**src/rtl/axi_ram_rd.sv**
```systemverilog
// AXI4 read-only slave over a 2^MEM_ADDR_WIDTH-word RAM with a backdoor preload port.
// Latency: beat 0 is registered on the AR handshake edge; then one beat per cycle. Stalls hold the R payload.
// Optional WRAP burst support is compiled in with AXI_RAM_RD_WRAP_EN.
module axi_ram_rd #(
    parameter int DATA_WIDTH     = 32,
    parameter int MEM_ADDR_WIDTH = 6
) (
    input  logic                      clk,
    input  logic                      rst,
    input  logic [7:0]                s_axi_arid,
    input  logic [31:0]               s_axi_araddr,
    input  logic [7:0]                s_axi_arlen,
    input  logic [2:0]                s_axi_arsize,
    input  logic [1:0]                s_axi_arburst,
    input  logic [3:0]                s_axi_arcache,
    input  logic                      s_axi_arvalid,
    output logic                      s_axi_arready,
    output logic [7:0]                s_axi_rid,
    output logic [DATA_WIDTH-1:0]     s_axi_rdata,
    output logic [1:0]                s_axi_rresp,
    output logic                      s_axi_rlast,
    output logic                      s_axi_rvalid,
    input  logic                      s_axi_rready,
    input  logic                      mem_we,
    input  logic [MEM_ADDR_WIDTH-1:0] mem_waddr,
    input  logic [DATA_WIDTH-1:0]     mem_wdata
);
    localparam int DEPTH = 1 << MEM_ADDR_WIDTH;

    typedef enum logic {IDLE, BURST} state_t;
    state_t state, state_nxt;

    logic [DATA_WIDTH-1:0] mem [DEPTH];

    logic [31:0] addr_q;
    logic [7:0]  len_q;
    logic [7:0]  cnt;
    logic [2:0]  size_q;
    logic [1:0]  burst_q;

    logic ar_hs, r_hs, load;
    logic [31:0] f_addr, step, next_addr;
    logic [7:0]  f_len;
    logic [2:0]  f_size;
    logic [1:0]  f_burst;
    logic        wrap_ok, slverr, decerr;
    logic [1:0]  beat_resp;
    logic [DATA_WIDTH-1:0] beat_data;
    logic        unused_cache;

    assign unused_cache = ^s_axi_arcache;

    assign ar_hs = s_axi_arvalid && s_axi_arready;
    assign r_hs  = s_axi_rvalid && s_axi_rready;
    assign load  = ar_hs || (r_hs && !s_axi_rlast);

    always_ff @(posedge clk) begin
        if (mem_we)
            mem[mem_waddr] <= mem_wdata;
    end

    always_ff @(posedge clk or negedge rst) begin
        if (!rst)
            state <= IDLE;
        else
            state <= state_nxt;
    end

    always_comb begin
        state_nxt = state;
        case (state)
            IDLE:    if (ar_hs) state_nxt = BURST;
            BURST:   if (r_hs && s_axi_rlast) state_nxt = IDLE;
            default: state_nxt = IDLE;
        endcase
    end

    // Beat 0 is evaluated straight from the AR payload; later beats from the captured copy.
    assign f_addr  = (state == IDLE) ? s_axi_araddr  : addr_q;
    assign f_len   = (state == IDLE) ? s_axi_arlen   : len_q;
    assign f_size  = (state == IDLE) ? s_axi_arsize  : size_q;
    assign f_burst = (state == IDLE) ? s_axi_arburst : burst_q;
    assign step    = 32'd1 << f_size;

`ifdef AXI_RAM_RD_WRAP_EN
    logic [31:0] wmask;
    assign wmask   = ((32'd0 | f_len) + 32'd1 << f_size) - 32'd1;
    assign wrap_ok = (f_len == 8'd1) || (f_len == 8'd3) || (f_len == 8'd7) || (f_len == 8'd15);
`else
    assign wrap_ok = 1'b0;
`endif

    assign slverr = (f_size > 3'd2) || (f_burst == 2'b11) || ((f_burst == 2'b10) && !wrap_ok);
    assign decerr = |f_addr[31:MEM_ADDR_WIDTH+2];

    always_comb begin
        beat_resp = 2'b00;
        beat_data = mem[f_addr[MEM_ADDR_WIDTH+1:2]];
        if (slverr) begin
            beat_resp = 2'b10;
            beat_data = '0;
        end else if (decerr) begin
            beat_resp = 2'b11;
            beat_data = '0;
        end
    end

    always_comb begin
        next_addr = f_addr;
        case (f_burst)
            2'b01:   next_addr = f_addr + step;
`ifdef AXI_RAM_RD_WRAP_EN
            2'b10:   next_addr = (f_addr & ~wmask) | ((f_addr + step) & wmask);
`endif
            default: next_addr = f_addr;
        endcase
    end

    always_ff @(posedge clk or negedge rst) begin
        if (!rst) begin
            s_axi_arready <= 1'b0;
            s_axi_rvalid  <= 1'b0;
            s_axi_rlast   <= 1'b0;
            s_axi_rid     <= '0;
            s_axi_rdata   <= '0;
            s_axi_rresp   <= '0;
            cnt           <= '0;
            addr_q        <= '0;
            len_q         <= '0;
            size_q        <= '0;
            burst_q       <= '0;
        end else begin
            s_axi_arready <= (state_nxt == IDLE);
            if (ar_hs) begin
                s_axi_rid    <= s_axi_arid;
                len_q        <= s_axi_arlen;
                size_q       <= s_axi_arsize;
                burst_q      <= s_axi_arburst;
                cnt          <= '0;
                s_axi_rlast  <= (s_axi_arlen == 8'd0);
                s_axi_rvalid <= 1'b1;
            end else if (r_hs) begin
                if (s_axi_rlast) begin
                    s_axi_rvalid <= 1'b0;
                    s_axi_rlast  <= 1'b0;
                end else begin
                    cnt         <= cnt + 8'd1;
                    s_axi_rlast <= ((cnt + 8'd1) == len_q);
                end
            end
            if (load) begin
                s_axi_rdata <= beat_data;
                s_axi_rresp <= beat_resp;
                addr_q      <= next_addr;
            end
        end
    end
endmodule
```
**config.mk**
```make
export PLATFORM = asap7
export DESIGN_NAME = axi_ram_rd
export DESIGN_NICKNAME = d
export VERILOG_FILES = /design/src/rtl/axi_ram_rd.sv
export SDC_FILE = /design/constraint.sdc
export NUM_CORES = 2
export LEC_CHECK = 0
export ABC_AREA = 1
export BUFFER_PORTS_ARGS = -buffer_cell BUFx2_ASAP7_75t_R
export CAP_MARGIN = 30
export CORE_UTILIZATION = 40
export CORNER = BC
export CTS_BUF_LIST = BUFx16f_ASAP7_75t_R
export CTS_CLUSTER_DIAMETER = 8
export CTS_CLUSTER_SIZE = 30
export DETAILED_ROUTE_END_ITERATION = 6
export SYNTH_ARGS = -nofsm -noshare
export SYNTH_HDL_FRONTEND = slang
export SYNTH_SLANG_ARGS = --single-unit
```
**constraint.sdc**
```tcl
# times in ps, capacitances in fF
create_clock -name clk -period 585 [get_ports clk]
set_clock_uncertainty 5 [all_clocks]
set_input_delay 58.5 -clock clk [delete_from_list [all_inputs] [get_ports clk]]
set_output_delay 58.5 -clock clk [all_outputs]
set_load 3 [all_outputs]
```
==> out/qor.csv <==
stage;metric;value;unit
worst_setup_path;crit_path_start_kind;flip-flop;
yosys;synth_top_area_cell;DFFHQNx1;
yosys;ys_seq_area_share;43.2;%
drt;vias_per_cell;8.71;
die;die_h;62.6;um
power;power.density;16100;nW/um2
timing;period_needed;508;ps
global_routing;grt.overflow.total;0;
global_routing;grt_pass1_vias;89864;
yosys;synth_compound_area_share;34.1;%
timing;slew_headroom;6.91;%
drt;ant_nets;0;
placed_design;io_buffer_count;140;
global_routing;grt_first_pass_wirelength;56900;um
drt;dr_wl_m3;18700;um
yosys;synth-seq-cells;2147;
worst_setup_path;reg2reg_to;s_axi_rdata[22]$_DFFE_PN0P_;
drt;wl_m4;4670;um
worst_setup_path;crit_start;state$_DFF_PN0_;
final_layout;drive_gt1_share;24.6;%
cts;cts_resized;0;
cts;clockBufferDepth;4;
yosys;async_reset_ff_share;4.61;%
final_layout;syn2layout_area_growth;5.41;%
yosys;yosysMostFrequentCell;AO21x1;
timing;hold_viol;0;
worst_setup_path;ff2ff_path_depth;12;
global_routing;grt_util_all_layers;11.8;%
drt;drt-pass1-iter-count;5;
cts;cts-root-buf;BUFx16f;
final_layout;diodes;0;
final_layout;fillers;16847;
die;io_pins;145;
drt;drc;0;
power;p_total;24.9;mW
cts;numCtsBuffers;150;
drt;drt-wirelength-per-cell;3.32;um
die;std_cell_rows;224;
die;initial_core_util;40.1;%
timing;worstMarginPinSlew;298;ps
cts;clock-sinks;2147;
final_layout;finish.utilization;42.3;%
yosys;avgSynthCellArea;0.129;um2
worst_setup_path;rr_startpoint;state$_DFF_PN0_;
final_layout;nets;11282;
timing;rsz0062_at_grt;false;
yosys;synth_cell_types;46;
yosys;yosys_warnings;1;
die;die_w;62.6;um
worst_setup_path;path_class;reg -> reg;
cts;worstSkewPairLatency;97;ps
timing;tns;0;ps
timing;period_share;86.8;%
yosys;syn-instance-count;11380;
cts;clk_pin_slew;18;ps
worst_setup_path;critPathRequiredTime;656;ps
yosys;synth-xor-area-share;0.431;%
power;leakagePower;935;nW
drt;totalWireLength;39800;um
yosys;synth_area;1470;um2
worst_setup_path;end_kind;flip-flop;
outcome;outcome;finished, final reports clean;
timing;setup_viol;0;
drt;first_iter_violations;1861;
timing;fmax;1970;MHz
worst_setup_path;crit_path_end;s_axi_rdata[22]$_DFFE_PN0P_;
placed_design;gp_congestion;0.569;
yosys;synth_fa_ha_area_share;0.0139;%
yosys;yosys-top-cells-area;DFFHQNx1 41%, AO21x1 16%, OA21x2 12%, NAND2x1 11%, BUFx2 5.1%;
yosys;synth_comb_area_leader;compound AO/OA/AOI/OAI gates;
job;maxCapViolations;0;
worst_setup_path;path_max_fanout;57;
cts;cts_tree;done;
placed_design;hpwlAfterDp;23800;um
die;die_area;3920;um2
yosys;synth.top_cell.area_share;40.7;%
cts;cts_setup_buffers;0;
global_routing;grt_max_degree;89;
yosys;ys_top_cells_by_count;2655 x AO21x1, 2048 x DFFHQNx1, 1866 x NAND2x1, 1718 x OA21x2, 1025 x BUFx2;
die;coreArea;3660;um2
timing;final_max_slew_viol_count;0;
yosys;synthSimpleGateAreaFrac;15.7;%
cts;htree_num_levels;4;
worst_setup_path;reg2reg_slack;77;ps
yosys;ys.flop_type;DFFHQNx1;
drt;m2Wirelength;15700;um
min_path;hp-class;in -> reg;
drt;vias;104353;
worst_setup_path;arrival;579;ps
power;vdd_ir_drop_max;0.00766;V
==> cells in the final DEF, fill, tap and decap left out, types with 6 or more instances in the layout <==
cell type	count
TIEHIx1	99
AND2x2	30
BUFx16f	163
NOR2x1	539
OAI22x1	7
INVx1	353
XOR2x2	33
AND4x2	8
OA21x2	1718
INVx8	10
INVx6	13
CKINVDCx9p33	6
NAND2x1	1810
OAI21x1	324
DFFHQNx1	2048
CKINVDCx12	6
BUFx2	327
INVx3	7
CKINVDCx8	6
AO21x1	2655
CKINVDCx6p67	10
BUFx3	204
NOR2x2	7
AOI21x1	437
NOR3x1	10
AND3x1	82
INVx5	7
AND4x1	7
AO22x1	7
INVx13	7
NAND3x1	21
NAND2x2	61
BUFx6f	98
INVx2	18
CKINVDCx5p33	6
DFFASRHQNx1	99
CKINVDCx10	6
==> metal layers <==
layer | vias up | GRT usage (%)
M2 | 59744 | 29.2
M7 | - | 0
M5 | 6 | 1.56
M1 | 37688 | -
M3 | 6440 | 23.6
M4 | 473 | 3.25
M6 | 2 | 0
==> cells by family after synthesis <==
group / Yosys count
XOR/XNOR: 39
adder cells (fa/ha/maj): 1
other: 1
buffers and inverters: 1435
AO/OA/AOI/OAI: 5162
AND/OR/NAND/NOR: 2595
flip-flops: 2147
==> state kept, by name, indices dropped and copies added, names as in the netlist <==
signal         flops
state              1
s_axi_rid          8
mem             2048
s_axi_rdata       32
s_axi_rlast        1
s_axi_rvalid       1
addr_q            32
size_q             3
s_axi_arready      1
burst_q            2
s_axi_rresp        2
cnt                8
len_q              8
==> how the worst min path moves through the flow <==
stage / from / to / cells after the start
5_1_grt: mem_wdata[14] / mem[61][14]$_DFFE_PP_ / 4
4_1_cts: mem_wdata[16] / mem[9][16]$_DFFE_PP_ / 2
2_1_floorplan: addr_q[1]$_DFFE_PN0P_ / addr_q[1]$_DFFE_PN0P_ / 1
6_report: mem_wdata[12] / mem[45][12]$_DFFE_PP_ / 3
3_5_place_dp: addr_q[1]$_DFFE_PN0P_ / addr_q[1]$_DFFE_PN0P_ / 1
3_3_place_gp: addr_q[1]$_DFFE_PN0P_ / addr_q[1]$_DFFE_PN0P_ / 1
==> metrics by stage <==
step / instance area (um2) / hold WS [ps] / worst slack, ps / instances
2_1_floorplan: 1470 / 31.6 / 246 / 11478
3_3_place_gp: 1460 / 32.6 / 109 / 11510
3_5_place_dp: 1460 / 33.4 / 109 / 11513
4_1_cts: 1550 / 0.0486 / 97.3 / 11973
5_1_grt: 1550 / 8.14 / 73.6 / 11977
6_report: 1550 / 18.1 / 77.0 / 11977
==> what timing repair did <==
| action | CTS | global route |
|---|---|---|
| setup endpoints to repair | 0 | 0 |
| hold buffers | 186 | 1 |
| hold endpoints to repair | 350 | 7 |
==> worst max-delay path, cell delays in order (launching register included) <==
cell,delay (ps)
DFFASRHQNx1,83
BUFx6f,43
AOI21x1,17
BUFx6f,28
INVx6,21
BUFx16f,27
BUFx3,59
AO21x1,26
AOI21x1,11
OAI21x1,20
NAND2x1,31
AOI21x1,16
OAI21x1,14
==> cell type report <==
cell class,count,area (um2),share of cell area (%)
Tie cell,99,4.33,0.280
Multi-Input combinational cell,7797,741,47.9
Timing Repair Buffer,635,57.8,3.73
Sequential cell,2147,635,41.0
Clock buffer,158,50.7,3.27
Tap cell,674,19.7,1.27
Inverter,351,15.6,1.01
Clock inverter,116,24.6,1.59
==> report_power, final <==
group / internal [mW] / leakage (nW) / total [mW] / switching (mW)
Combinational: 5.68 / 579 / 12.3 / 6.57
Clock: 2.67 / 64.7 / 5.23 / 2.56
Sequential: 6.85 / 291 / 7.45 / 0.596
Total: 15.2 / 935 / 24.9 / 9.73
(Power assumes the default switching activity.)
